--- src/rtl/tsc_capture_sequencer.sv ---
// Capture sequencer for the TriggerSurroundCache: arms the TSC, drains SAMPLES samples per capture
// through a one-entry buffer, and repeats num_cap times. Optional WAIT_TRIG timeout: TSC_SEQ_TIMEOUT_EN.
module tsc_capture_sequencer #(
    parameter int unsigned SAMPLES = 16
`ifdef TSC_SEQ_TIMEOUT_EN
    ,
    parameter int unsigned TIMEOUT_CYCLES = 1000000
`endif
) (
    input  logic        clk,
    input  logic        reset,
    input  logic        arm,
    input  logic        abort,
    input  logic [7:0]  num_cap,
    output logic        start,
    output logic        req,
    output logic        sbf,
    input  logic        trd,
    input  logic        cd,
    input  logic        rdy,
    input  logic [7:0]  dat,
    input  logic [31:0] trigtm,
    input  logic        sd,
    output logic        out_valid,
    input  logic        out_ready,
    output logic [7:0]  out_data,
    output logic        out_last,
    output logic [31:0] trig_time,
    output logic        trig_valid,
    output logic        busy,
    output logic        done,
    output logic        timeout
);

    typedef enum logic [2:0] {
        IDLE       = 3'd0,
        START      = 3'd1,
        WAIT_TRIG  = 3'd2,
        WAIT_CACHE = 3'd3,
        READ       = 3'd4,
        WAIT_SD    = 3'd5,
        NEXT       = 3'd6
    } state_t;

    localparam logic [7:0] SAMPLES_C = 8'(SAMPLES);
    localparam logic [7:0] LAST_C    = 8'(SAMPLES - 1);

    state_t      state_q, state_d;
    logic [7:0]  cap_left_q, cap_left_d;
    logic [7:0]  sample_cnt_q, sample_cnt_d;
    logic        sd_seen_q, sd_seen_d;
    logic        start_q, start_d;
    logic        req_q, req_d;
    logic        out_valid_q, out_valid_d;
    logic [7:0]  out_data_q, out_data_d;
    logic        out_last_q, out_last_d;
    logic [31:0] trig_time_q, trig_time_d;
    logic        trig_valid_q, trig_valid_d;
    logic        busy_q, busy_d;
    logic        done_q, done_d;
    logic        timeout_q, timeout_d;
    logic        arm_ok_s, load_s, drain_s, tmo_hit_s;

    assign arm_ok_s = (state_q == IDLE) && arm && (num_cap != 8'd0);
    assign load_s   = (state_q == READ) && req_q && rdy;
    assign drain_s  = out_valid_q && out_ready;

`ifdef TSC_SEQ_TIMEOUT_EN
    localparam logic [31:0] TMO_LAST_C = 32'(TIMEOUT_CYCLES - 1);
    logic [31:0] tmo_cnt_q, tmo_cnt_d;

    assign tmo_hit_s = (state_q == WAIT_TRIG) && !trd && (tmo_cnt_q == TMO_LAST_C);

    // WAIT_TRIG cycle counter, restarted on every START
    always_comb begin
        tmo_cnt_d = tmo_cnt_q;
        if (abort || (state_q == START)) begin
            tmo_cnt_d = 32'd0;
        end else if (state_q == WAIT_TRIG) begin
            tmo_cnt_d = tmo_cnt_q + 32'd1;
        end else begin
            tmo_cnt_d = tmo_cnt_q;
        end
    end

    // Timeout counter register
    always_ff @(posedge clk or negedge reset) begin
        if (!reset) begin
            tmo_cnt_q <= 32'd0;
        end else begin
            tmo_cnt_q <= tmo_cnt_d;
        end
    end
`else
    assign tmo_hit_s = 1'b0;
`endif

    // State register
    always_ff @(posedge clk or negedge reset) begin
        if (!reset) begin
            state_q <= IDLE;
        end else begin
            state_q <= state_d;
        end
    end

    // Next-state logic; abort overrides every other input
    always_comb begin
        state_d = state_q;
        if (abort) begin
            state_d = IDLE;
        end else begin
            case (state_q)
                IDLE:       state_d = arm_ok_s ? START : IDLE;
                START:      state_d = WAIT_TRIG;
                WAIT_TRIG:  state_d = trd ? WAIT_CACHE : (tmo_hit_s ? IDLE : WAIT_TRIG);
                WAIT_CACHE: state_d = cd ? READ : WAIT_CACHE;
                READ:       state_d = ((sample_cnt_q == SAMPLES_C) && !out_valid_q) ? WAIT_SD : READ;
                WAIT_SD:    state_d = (sd || sd_seen_q) ? NEXT : WAIT_SD;
                NEXT:       state_d = (cap_left_q == 8'd1) ? IDLE : START;
                default:    state_d = IDLE;
            endcase
        end
    end

    // Output and datapath next values
    always_comb begin
        start_d      = (state_d == START);
        busy_d       = (state_d != IDLE);
        trig_valid_d = !abort && (state_q == WAIT_TRIG) && trd;
        trig_time_d  = trig_valid_d ? trigtm : trig_time_q;
        done_d       = !abort && (state_q == NEXT) && (cap_left_q == 8'd1);
        out_data_d   = load_s ? dat : out_data_q;

        if (abort) begin
            cap_left_d = 8'd0;
        end else if (arm_ok_s) begin
            cap_left_d = num_cap;
        end else if (state_q == NEXT) begin
            cap_left_d = cap_left_q - 8'd1;
        end else begin
            cap_left_d = cap_left_q;
        end

        if (abort || (state_q == START)) begin
            sample_cnt_d = 8'd0;
            sd_seen_d    = 1'b0;
        end else begin
            sample_cnt_d = load_s ? (sample_cnt_q + 8'd1) : sample_cnt_q;
            sd_seen_d    = sd_seen_q || ((state_q == READ) && sd);
        end

        // A request is held until answered; a new one waits a full cycle after the buffer drains
        if (abort) begin
            req_d = 1'b0;
        end else if (req_q) begin
            req_d = !rdy;
        end else begin
            req_d = (state_q == READ) && !out_valid_q && (sample_cnt_q < SAMPLES_C);
        end

        if (abort) begin
            out_valid_d = 1'b0;
            out_last_d  = 1'b0;
        end else if (load_s) begin
            out_valid_d = 1'b1;
            out_last_d  = (sample_cnt_q == LAST_C);
        end else if (drain_s) begin
            out_valid_d = 1'b0;
            out_last_d  = 1'b0;
        end else begin
            out_valid_d = out_valid_q;
            out_last_d  = out_last_q;
        end

`ifdef TSC_SEQ_TIMEOUT_EN
        if (arm_ok_s) begin
            timeout_d = 1'b0;
        end else if (tmo_hit_s && !abort) begin
            timeout_d = 1'b1;
        end else begin
            timeout_d = timeout_q;
        end
`else
        timeout_d = 1'b0;
`endif
    end

    // Datapath and output registers
    always_ff @(posedge clk or negedge reset) begin
        if (!reset) begin
            cap_left_q   <= 8'd0;
            sample_cnt_q <= 8'd0;
            sd_seen_q    <= 1'b0;
            start_q      <= 1'b0;
            req_q        <= 1'b0;
            out_valid_q  <= 1'b0;
            out_data_q   <= 8'd0;
            out_last_q   <= 1'b0;
            trig_time_q  <= 32'd0;
            trig_valid_q <= 1'b0;
            busy_q       <= 1'b0;
            done_q       <= 1'b0;
            timeout_q    <= 1'b0;
        end else begin
            cap_left_q   <= cap_left_d;
            sample_cnt_q <= sample_cnt_d;
            sd_seen_q    <= sd_seen_d;
            start_q      <= start_d;
            req_q        <= req_d;
            out_valid_q  <= out_valid_d;
            out_data_q   <= out_data_d;
            out_last_q   <= out_last_d;
            trig_time_q  <= trig_time_d;
            trig_valid_q <= trig_valid_d;
            busy_q       <= busy_d;
            done_q       <= done_d;
            timeout_q    <= timeout_d;
        end
    end

    assign start      = start_q;
    assign req        = req_q;
    assign sbf        = out_valid_q;
    assign out_valid  = out_valid_q;
    assign out_data   = out_data_q;
    assign out_last   = out_last_q;
    assign trig_time  = trig_time_q;
    assign trig_valid = trig_valid_q;
    assign busy       = busy_q;
    assign done       = done_q;
    assign timeout    = timeout_q;

endmodule

--- config.mk ---
export PLATFORM = asap7
export DESIGN_NAME = tsc_capture_sequencer
export DESIGN_NICKNAME = d
export VERILOG_FILES = /design/src/rtl/tsc_capture_sequencer.sv
export SDC_FILE = /design/constraint.sdc
export NUM_CORES = 1
export LEC_CHECK = 0
export ABC_AREA = 1
export BUFFER_PORTS_ARGS = -buffer_cell BUFx4_ASAP7_75t_R
export CORE_MARGIN = 3
export CORE_UTILIZATION = 54
export CORNER = TC
export DETAILED_ROUTE_END_ITERATION = 6
export GPL_TIMING_DRIVEN = 0
export PLACE_DENSITY = 0.82
export SLEW_MARGIN = 5
export SYNTH_ARGS = -nofsm -noshare
export SYNTH_HDL_FRONTEND = slang
export SYNTH_SLANG_ARGS = --single-unit
--- constraint.sdc ---
# times in ps, capacitances in fF
create_clock -name clk -period 330 [get_ports clk]
set_input_delay 33 -clock clk [delete_from_list [all_inputs] [get_ports clk]]
set_output_delay 33 -clock clk [all_outputs]
set_load 10 [all_outputs]
==> reports/metrics.cfg, run 1 <==
[status]
status = complete, but fails checks
violations = negative hold slack

[route]
dr.pass1.iters = 4
final_antenna_net_count = 0
drt_iter0_drc = 98
via_per_inst = 6.23
route.detailed.drc = 0
m2_length_um = 439
dr_total_vias = 4109
wl_um = 1340
dr.max_layer_used = M5
post_drt_wl_per_cell_um = 2.03
route.m4.wl_um = 221
wl_m3_um = 572

[final_layout]
drive_above_1_share_pct = 33.1
n_antenna_cell = 0
regArea_um2 = 25.4
multi_input_area_um2 = 21.8
fill_cells = 496
nets = 642
syn_to_final_growth_pct = 35.3

[cts]
postCtsSetupRepairBufs = 0
clk_transition_reported_paths_ps = 35
clk_path_buf_depth = 2
clock_latency_ps = 63
htreeDepth = 3
cts-root-buf = BUFx2
cts_tree = built
cts_sinks = 67
cts_buffers = 9

[timing]
finalCritPeriodShare_pct = 87.8
clock_skew_ps = 5.81
worst_pin_slew_ps = 187
maxSlewHeadroom_pct = 41.5
period_needed_ps = 290
hold_viol_final = 4
slew_viol_final = 0
tns_ps = 0
whs_ps = -2.28
setup_viol = 0
clock.fmax_mhz = 3450
rsz0062_at_grt = false

[worst_setup_path]
crit_type = flop to flop
cp.required_ps = 375
crit_path_start_kind = flop
crit_fanout = 10
end_kind = flop
cp.arrival_ps = 334

[synth]
ys_warn_count = 1
syn_area_per_cell_um2 = 0.136
yosysTopAreaCell = DFFASRHQNx1
synth-main-ff-cell = DFFASRHQNx1
synth_cell_types = 33
synthCells = 385
synth.yosys.seq_area_share_pct = 48.5
synth-seq-cells = 67
yosys-top-cells-area = DFFASRHQNx1 (49%), AND3x1 (8.5%), AO21x1 (7.4%)
synth_top_area_share_pct = 48.5
async_flop_share_pct = 100
synth_area_um2 = 52.3

[die]
rows = 35
io_pins = 106
initial_core_util_pct = 56.7
die-area_um2 = 251
die_h_um = 15.8
core-area_um2 = 92.4
die_x_um = 15.8

[grt]
grt_use_total_pct = 6.33
grt_max_degree = 68
grt_pass1_vias = 3789
grt_pass1_wl_um = 2020
grt-ovfl-total = 0

[power]
power_density_nw_per_um2 = 13700
leakage_uw = 0.0543
power_uw = 970
peakVddDrop_mv = 7.23

[place]
dpl.hpwl_um = 1070
gp_congestion = 0.547
port_buffers = 103

[run]
maxCapViolations = 0

[hold_path]
hold_class = input pin to asynchronous set/reset pin

==> cells in the mapped netlist, drive strengths merged (3+ instances only) <==
cell type  count
NAND3          4
XOR2           3
OA21          10
AO21          44
NOR3           3
BUF           19
AOI21          8
AND2           9
DFFASRHQN     67
AND3          52
NAND2         33
OR4            5
OAI21         14
NOR2          26
OR2            3
INV           76
==> layout make-up <==
class / instances / area share [%]
sequential: 67 / 35.9
multi-input combinational: 221 / 30.8
clock buffer: 14 / 1.96
inverter: 76 / 4.86
tap: 70 / 2.88
tie: 68 / 4.20
timing repair buffer: 123 / 16.9
clock inverter: 2 / 0.268
buffer: 19 / 2.29
==> path summary, 6_finish.rpt <==
check,startpoint,endpoint,slack [ps],cells after the start
min,reset,out_data[3],-2,2
max in group asynchronous,reset,sd_seen_q,271,2
min in group clk,trigtm[18],trig_time[18],4,3
max,state_q[2],cap_left_q[5],40,7
max reg2reg,state_q[2],cap_left_q[5],40,7
min reg2reg,sd_seen_q,sd_seen_q,60,1
==> cell usage in the layout (no fill, tap or decap), types with 2 or more instances in the layout <==
cell type / synthesis / layout
BUFx4: 0 / 103
INVx1: 70 / 70
DFFASRHQNx1: 67 / 67
TIEHIx1: 1 / 67
AND3x1: 51 / 51
AO21x1: 44 / 44
BUFx2: 11 / 42
NAND2x1: 31 / 31
NOR2x1: 24 / 24
OAI21x1: 14 / 14
OA21x2: 10 / 10
AOI21x1: 8 / 8
AND2x2: 7 / 7
BUFx3: 6 / 6
OR4x1: 5 / 5
INVx2: 4 / 4
NAND3x1: 3 / 3
NOR3x1: 3 / 3
OR2x2: 3 / 3
XOR2x2: 3 / 3
BUFx6f: 2 / 2
AND2x4: 2 / 2
NOR2x2: 2 / 2
NAND2x2: 2 / 2
INVx3: 2 / 2
AOI211x1: 2 / 2
BUFx10: 0 / 2
==> metrics by stage <==
step                hold slack (ps)  utilization [%]  setup slack (ps)  area [um^2]  instances
floorplan                      11.8                -              63.5         55.2        451
global placement               57.9             73.4              48.0         67.8        624
detailed placement             58.2             73.4              44.4         67.8        624
CTS                          0.0483             75.5              43.5         69.7        645
global route                0.00103             76.7              32.6         70.8        660
finish                        -2.28             76.7              40.4         70.8        660
==> power by group <==
group / internal, uW / switching (uW)
Combinational: 180 / 345
Sequential: 266 / 22.0
Clock: 71.7 / 85.6
==> critical path, cell delays in order (launching register included) <==
cell,delay (ps)
DFFASRHQNx1,91
NAND2x1,29
INVx1,14
NAND2x1,15
AOI21x1,30
BUFx3,41
OR4x1,41
OAI21x1,11
==> registers in the layout, indices dropped and copies added (netlist names) <==
| signal | cells |
|---|---|
| out_valid | 1 |
| trig_valid | 1 |
| out_last | 1 |
| trig_time | 32 |
| out_data | 8 |
| state_q | 3 |
| req | 1 |
| busy | 1 |
| done | 1 |
| cap_left_q | 8 |
| sd_seen_q | 1 |
| sample_cnt_q | 8 |
| start | 1 |
==> logic make-up after synthesis <==
group | Yosys count | synth area share [%]
flops | 67 | 48.5
other cells | 2 | 0.167
buf+inv | 95 | 9.67
xor+xnor | 3 | 0.919
simple gates | 137 | 25.0
compound gates | 81 | 15.7
==> routing by layer <==
metal | up-vias | global-route usage [%]
M1 | 1551 | -
M2 | 2156 | 13.4
M3 | 332 | 11.3
M4 | 70 | 3.44
M5 | 0 | 3.14
M6 | 0 | 0
M7 | - | 0
==> timing repair <==
action / 4_1_cts / 5_1_grt
hold buffers: 5 / 15
endpoints found under the hold margin: 16 / 15
resized for setup: 0 / 0
Note: power is estimated with default switching activity, not from simulation.
==> run 2: changes to the inputs <==
Settings changed: PLACE_DENSITY 0.82 to 0.89.
==> run 2 against run 1 <==
The flow still finishes with violations (negative hold slack). First-iteration DRC count is 18% lower. Fmax is 0.78% higher. Clock skew is 0.30 ps higher. Critical endpoint unchanged. Largest cell class unchanged. Highest routed layer unchanged.
==> reports/metrics.cfg, run 2 (same netlist as run 1, synthesis figures left out) <==
[final_layout]
fill_cells = 457  ; -7.9%
drive_above_1_share_pct = 34.2  ; +1.1 points
regArea_um2 = 25.4  ; unchanged
stdcell_count = 670  ; +1.5%
multi_input_area_um2 = 21.8  ; unchanged
syn_to_final_growth_pct = 37.1
largest_register_ffs = 32  ; unchanged
nets = 652  ; +1.6%
n_antenna_cell = 0  ; unchanged
final_common_cell = BUFx4
layout_common_cells = BUFx4 (103), INVx1 (70), DFFASRHQNx1 (67), TIEHIx1 (67), AND3x1 (51)

[worst_setup_path]
crit_path_start_kind = flop
end_kind = flop
r2r_slack_ps = 43  ; +2 ps
worstSetupEndpoint = cap_left_q[5]
timing.rr.start = state_q[2]
crit_fanout = 10  ; unchanged
rr_worst_depth = 7  ; unchanged
crit_type = flop to flop
reg2reg_to = cap_left_q[5]
cp.required_ps = 376  ; about the same
cp.arrival_ps = 333  ; about the same
crit_path_start = state_q[2]

[timing]
worst_pin_slew_ps = 173  ; -13.9 ps
maxSlewHeadroom_pct = 45.8  ; +4.4 points
slew_viol_final = 0  ; unchanged
finalCritPeriodShare_pct = 87.1  ; -0.68 points
period_needed_ps = 287  ; -2.24 ps
clock_skew_ps = 6.11  ; +0.300 ps
setup_viol = 0  ; unchanged
clock.fmax_mhz = 3480  ; +0.78%
hold_viol_final = 1  ; -3
setup_slack_ps = 42.6  ; +2.24 ps
rsz0062_at_grt = false
whs_ps = -0.224  ; +2.06 ps
tns_ps = 0  ; unchanged

[place]
gp_congestion = 0.526  ; -3.9%
port_buffers = 103  ; unchanged
dpl.hpwl_um = 1070  ; -0.37%
preCtsSetupSlack_ps = 46.7  ; +2.30 ps
dpl.cell_count = 624  ; unchanged

[cts]
clk_transition_reported_paths_ps = 39  ; +4 ps
htreeDepth = 3  ; unchanged
cts-root-buf = BUFx2
cts_sinks = 67  ; unchanged
postCtsSetupRepairBufs = 0  ; unchanged
cts_buffers = 9  ; unchanged
ctsResizeCount = 0  ; unchanged
clk_path_buf_depth = 2  ; unchanged
cts_tree = built
clock_latency_ps = 66  ; +3 ps

[route]
wl_um = 1380  ; +3.2%
final_antenna_net_count = 0  ; unchanged
dr.pass1.iters = 3  ; -1
dr.max_layer_used = M5
post_drt_wl_per_cell_um = 2.07  ; +1.7%
route.detailed.drc = 0  ; unchanged
wl_m3_um = 622  ; +8.7%
dr_total_vias = 4237  ; +3.1%
drt_iter0_drc = 80  ; -18%
route.m4.wl_um = 208  ; -5.9%
via_per_inst = 6.32  ; +1.6%
m2_length_um = 472  ; +7.5%

[power]
peakVddDrop_mv = 7.50  ; +3.6%
power_density_nw_per_um2 = 13800  ; +0.84%
leakage_uw = 0.0553  ; +1.9%
power_uw = 991  ; +2.2%

[grt]
grt_use_total_pct = 6.38  ; +0.046 points
grt_max_degree = 68  ; unchanged
grt-ovfl-total = 0  ; unchanged
grt_pass1_wl_um = 2030  ; +0.55%
grt_pass1_vias = 3779  ; -0.26%

[die]
io_pins = 106  ; unchanged
rows = 35  ; unchanged
core-area_um2 = 92.4  ; unchanged
die_x_um = 15.8  ; unchanged
initial_core_util_pct = 56.7  ; unchanged
die_h_um = 15.8  ; unchanged
die-area_um2 = 251  ; unchanged

[status]
status = complete, but fails checks
violations = negative hold slack

[hold_path]
hold_class = input pin to asynchronous set/reset pin

[run]
maxCapViolations = 0  ; unchanged

==> run 2: changes by cell type in the layout (fill, tap and decap cells not counted), sizes merged <==
cell and change:
INV +1, BUF +9
==> run 2: routing by layer <==
layer | up-vias | global-route usage [%]
M2 | 2289 | 13.8
M7 | - | 0
M5 | 0 | 2.28
M6 | 0 | 0
M1 | 1571 | -
M4 | 63 | 3.88
M3 | 314 | 11.5
==> run 2: critical path: stages, from the launching register on <==
cell and delay, ps:
DFFASRHQNx1 91, NAND2x1 28, INVx1 14, NAND2x1 14, AOI21x1 28, BUFx3 40, OR4x1 41, OAI21x1 10
==> run 2: worst min-delay path by stage <==
| stage | cells past startpoint | to | startpoint |
|---|---|---|---|
| finish | 2 | trig_time[18] | reset |
| global route | 3 | trig_time[1] | trigtm[1] |
| CTS | 3 | state_q[2] | abort |
| detailed placement | 2 | out_last | abort |
| global placement | 2 | out_last | abort |
| floorplan | 0 | busy | reset |
==> run 2: power by group <==
| group | total [uW] | switching [uW] | internal (uW) |
|---|---|---|---|
| clock network | 174 | 91.1 | 83.0 |
| registers | 288 | 22.1 | 266 |
| logic | 529 | 347 | 182 |
==> run 2: layout make-up <==
class                   instances  share of cell area (%)
inverters                      76                    4.80
plain buffers                  19                    2.26
repair buffers                133                    17.7
well taps                      70                    2.85
clock buffers                  13                    2.05
multi-input cells             221                    30.4
flip-flops and latches         67                    35.4
clock inverters                 3                   0.407
tie cells                      68                    4.15
==> run 2: metrics by stage <==
step / area [um^2] / util, %
after global routing: 71.7 / 77.6
after floorplan: 55.2 / -
after detailed placement: 67.8 / 73.4
after global placement: 67.8 / 73.4
final: 71.7 / 77.6
after CTS: 70.3 / 76.1
==> run 2: timing repair <==
item,CTS,global route
hold endpoints to repair,48,21
setup endpoints to repair,0,0
hold buffers,10,20
==> run 3: changes to the inputs <==
Settings changed: ABC_AREA 1 to unset, CORE_MARGIN 3 to unset, CORE_UTILIZATION 54 to 53, PLACE_DENSITY 0.89 to 0.88.
==> run 3 against run 2 <==
The flow now finishes without violations. First-iteration DRC count fell by 14%. Wire length down 26%. Fmax decreased by 4.9%. Non-clock buffer count rose by 19. Critical path depth is 1 lower. Critical path type unchanged. Largest power group unchanged.
==> reports/metrics.cfg, run 3 <==
[grt]
grt_use_total_pct = 9.86  ; +3.5 points
grt_pass1_wl_um = 1740  ; -14%
grt_pass1_vias = 3686  ; -2.5%
grt-ovfl-total = 0  ; unchanged
grt_max_degree = 68  ; unchanged

[synth]
syn_area_per_cell_um2 = 0.143  ; +5.6%
synth_most_common_cell = DFFASRHQNx1
synth.yosys.seq_area_share_pct = 52.5  ; +4.0 points
async_flop_share_pct = 100  ; unchanged
yosysTopAreaCell = DFFASRHQNx1
synthCells = 337  ; -12%
synth_cell_types = 29  ; -12%
yosys-top-cells-area = DFFASRHQNx1 (53%), AO21x1 (7.1%), NOR2x1 (6.9%)
synth-seq-cells = 67  ; unchanged
synth-main-ff-cell = DFFASRHQNx1
synth_area_um2 = 48.3  ; -7.6%
ys_warn_count = 1  ; unchanged
synth_top_area_share_pct = 52.5  ; +4.0 points
synthTopCellsByCount = DFFASRHQNx1 (67), INVx1 (59), AO21x1 (39)

[timing]
rsz0062_at_grt = false
hold_viol_final = 0  ; -1
maxSlewHeadroom_pct = 45.8  ; about the same
worst_pin_slew_ps = 173  ; +0.0607 ps
finalCritPeriodShare_pct = 91.6  ; +4.5 points
setup_slack_ps = 27.7  ; -14.9 ps
setup_viol = 0  ; unchanged
clock.fmax_mhz = 3310  ; -4.9%
slew_viol_final = 0  ; unchanged
tns_ps = 0  ; unchanged
period_needed_ps = 302  ; +14.9 ps
clock_skew_ps = 6.17  ; +0.0646 ps

[cts]
cts-root-buf = BUFx2
clk_path_buf_depth = 2  ; unchanged
cts_tree = built
clock_latency_ps = 64  ; about the same
cts_buffers = 9  ; unchanged
clk_transition_reported_paths_ps = 41  ; +2 ps
postCtsSetupRepairBufs = 0  ; unchanged
cts_sinks = 67  ; unchanged
htreeDepth = 3  ; unchanged

[final_layout]
syn_to_final_growth_pct = 43.1
stdcell_count = 643  ; -4.0%
largest_register_ffs = 32  ; unchanged
final_common_cell = BUFx4
n_antenna_cell = 0  ; unchanged
drive_above_1_share_pct = 41.2  ; +7.0 points
layout_common_cells = BUFx4 (104), BUFx2 (69), DFFASRHQNx1 (67), TIEHIx1 (67), INVx1 (59)
fill_cells = 458  ; +0.22%
nets = 625  ; -4.1%

[worst_setup_path]
cpMostUsedCell = OR4x1
crit_type = flop to flop
path_cells = OR4x1 > OR4x1 > BUFx6f > OR3x1 > XOR2x2 > AND2x4
crit_fanout = 7  ; -3
cp.arrival_ps = 351  ; +18 ps
end_kind = flop
critical_path.top_delay_family = simple AND/OR/NAND/NOR gates
critical_path.slowest_cell = DFFASRHQNx1
cp.required_ps = 379  ; +3 ps
cp_num_buf_inv = 1  ; -1
cp_slowest_stage_delay_ps = 83  ; -8 ps
crit_path_start_kind = flop

[die]
core-area_um2 = 89.8  ; -2.8%
initial_core_util_pct = 53.8  ; -2.8 points
rows = 35  ; unchanged
die_x_um = 11.6  ; -27%
io_pins = 106  ; unchanged
die-area_um2 = 133  ; -47%
die_h_um = 11.6  ; -27%

[route]
route.detailed.drc = 0  ; unchanged
post_drt_wl_per_cell_um = 1.60  ; -23%
via_per_inst = 5.91  ; -6.5%
drt_iter0_drc = 69  ; -14%
dr.pass1.iters = 3  ; unchanged
final_antenna_net_count = 0  ; unchanged
dr_total_vias = 3802  ; -10%
wl_um = 1030  ; -26%

[place]
port_buffers = 104  ; +0.97%
dpl.cell_count = 577  ; -7.5%
gp_congestion = 0.547  ; +4.1%
preCtsSetupSlack_ps = 35.7  ; -11.0 ps
dpl.hpwl_um = 740  ; -31%

[run]
maxCapViolations = 0  ; unchanged

[power]
power_density_nw_per_um2 = 14500  ; +5.0%
leakage_uw = 0.0516  ; -6.7%
peakVddDrop_mv = 7.77  ; +3.6%

[status]
status = completed

[hold_path]
hold_class = input pin to flop

-- run 3: cell count changes in the layout (fill, tap and decap cells not counted), moves of 10 or more --
cell	before	now
INVx1	70	59
NAND2x1	31	16
NOR2x1	24	38
BUFx2	50	69
AND3x1	51	11
AND2x2	7	17
-- run 3: worst paths after layout --
check | start | end | slack (ps) | cells past startpoint
min in group asynchronous | reset | trig_time[0] | 17 | 3
worst max-delay path | sample_cnt_q[0] | sample_cnt_q[5] | 28 | 6
worst max register to register | sample_cnt_q[0] | sample_cnt_q[5] | 28 | 6
max in group asynchronous | reset | sd_seen_q | 260 | 3
worst min register to register | cap_left_q[6] | cap_left_q[6] | 57 | 1
worst min-delay path | trigtm[11] | trig_time[11] | 4 | 3
-- run 3: logic make-up (layout without fill, tap and decap cells) --
family | Yosys count | after routing | share of synthesized area, %
buffers and inverters | 76 | 246 | 8.47
flip-flops | 67 | 67 | 52.5
other | 2 | 68 | 0.181
XOR/XNOR | 9 | 9 | 2.99
AND/OR/NAND/NOR | 112 | 112 | 21.1
AO/OA/AOI/OAI | 71 | 71 | 14.7
-- run 3: per-stage QoR --
stage               total power, uW  hold slack (ps)  util (%)  cell area (um^2)
finish                         1000             3.83      77.0              69.2
CTS                            1000             2.51      76.9              69.0
global route                   1030            0.985      77.0              69.2
detailed placement              853             60.2      71.1              63.9
global placement                848             58.9      71.1              63.9
floorplan                       704             11.8         -              51.2
-- run 3: repair_timing --
item	4_1_cts	5_1_grt
hold buffers	48	2
resized for setup	0	0
hold endpoints to repair	67	3
-- run 3: metal layers --
metal,track usage [%],up-vias,wire (um)
M4,2.85,55,120
M2,23.6,1987,372
M6,0,0,0
M1,-,1474,-
M5,3.26,0,45
M3,19.0,286,491
M7,0,-,0
-- run 3: final cells by class --
cell class	instances	area, um^2	area share (%)
Tie cell	68	2.97	4.30
Clock buffer	10	0.860	1.24
Sequential cell	67	25.4	36.7
Clock inverter	6	0.773	1.12
Buffer	17	1.52	2.19
Timing Repair Buffer	154	14.3	20.6
Inverter	59	2.58	3.73
Multi-Input combinational cell	192	18.8	27.1
Tap cell	70	2.04	2.95
-- run 3: where the power goes --
group	switching (uW)	internal [uW]
logic	327	201
clock network	95.5	50.3
registers	45.7	284
total	468	536
-- run 3: worst register-to-register path, stage by stage (launching register included) --
cell and delay [ps]:
DFFASRHQNx1 83, OR4x1 44, OR4x1 42, BUFx6f 23, OR3x1 39, XOR2x2 39
AND2x4 18
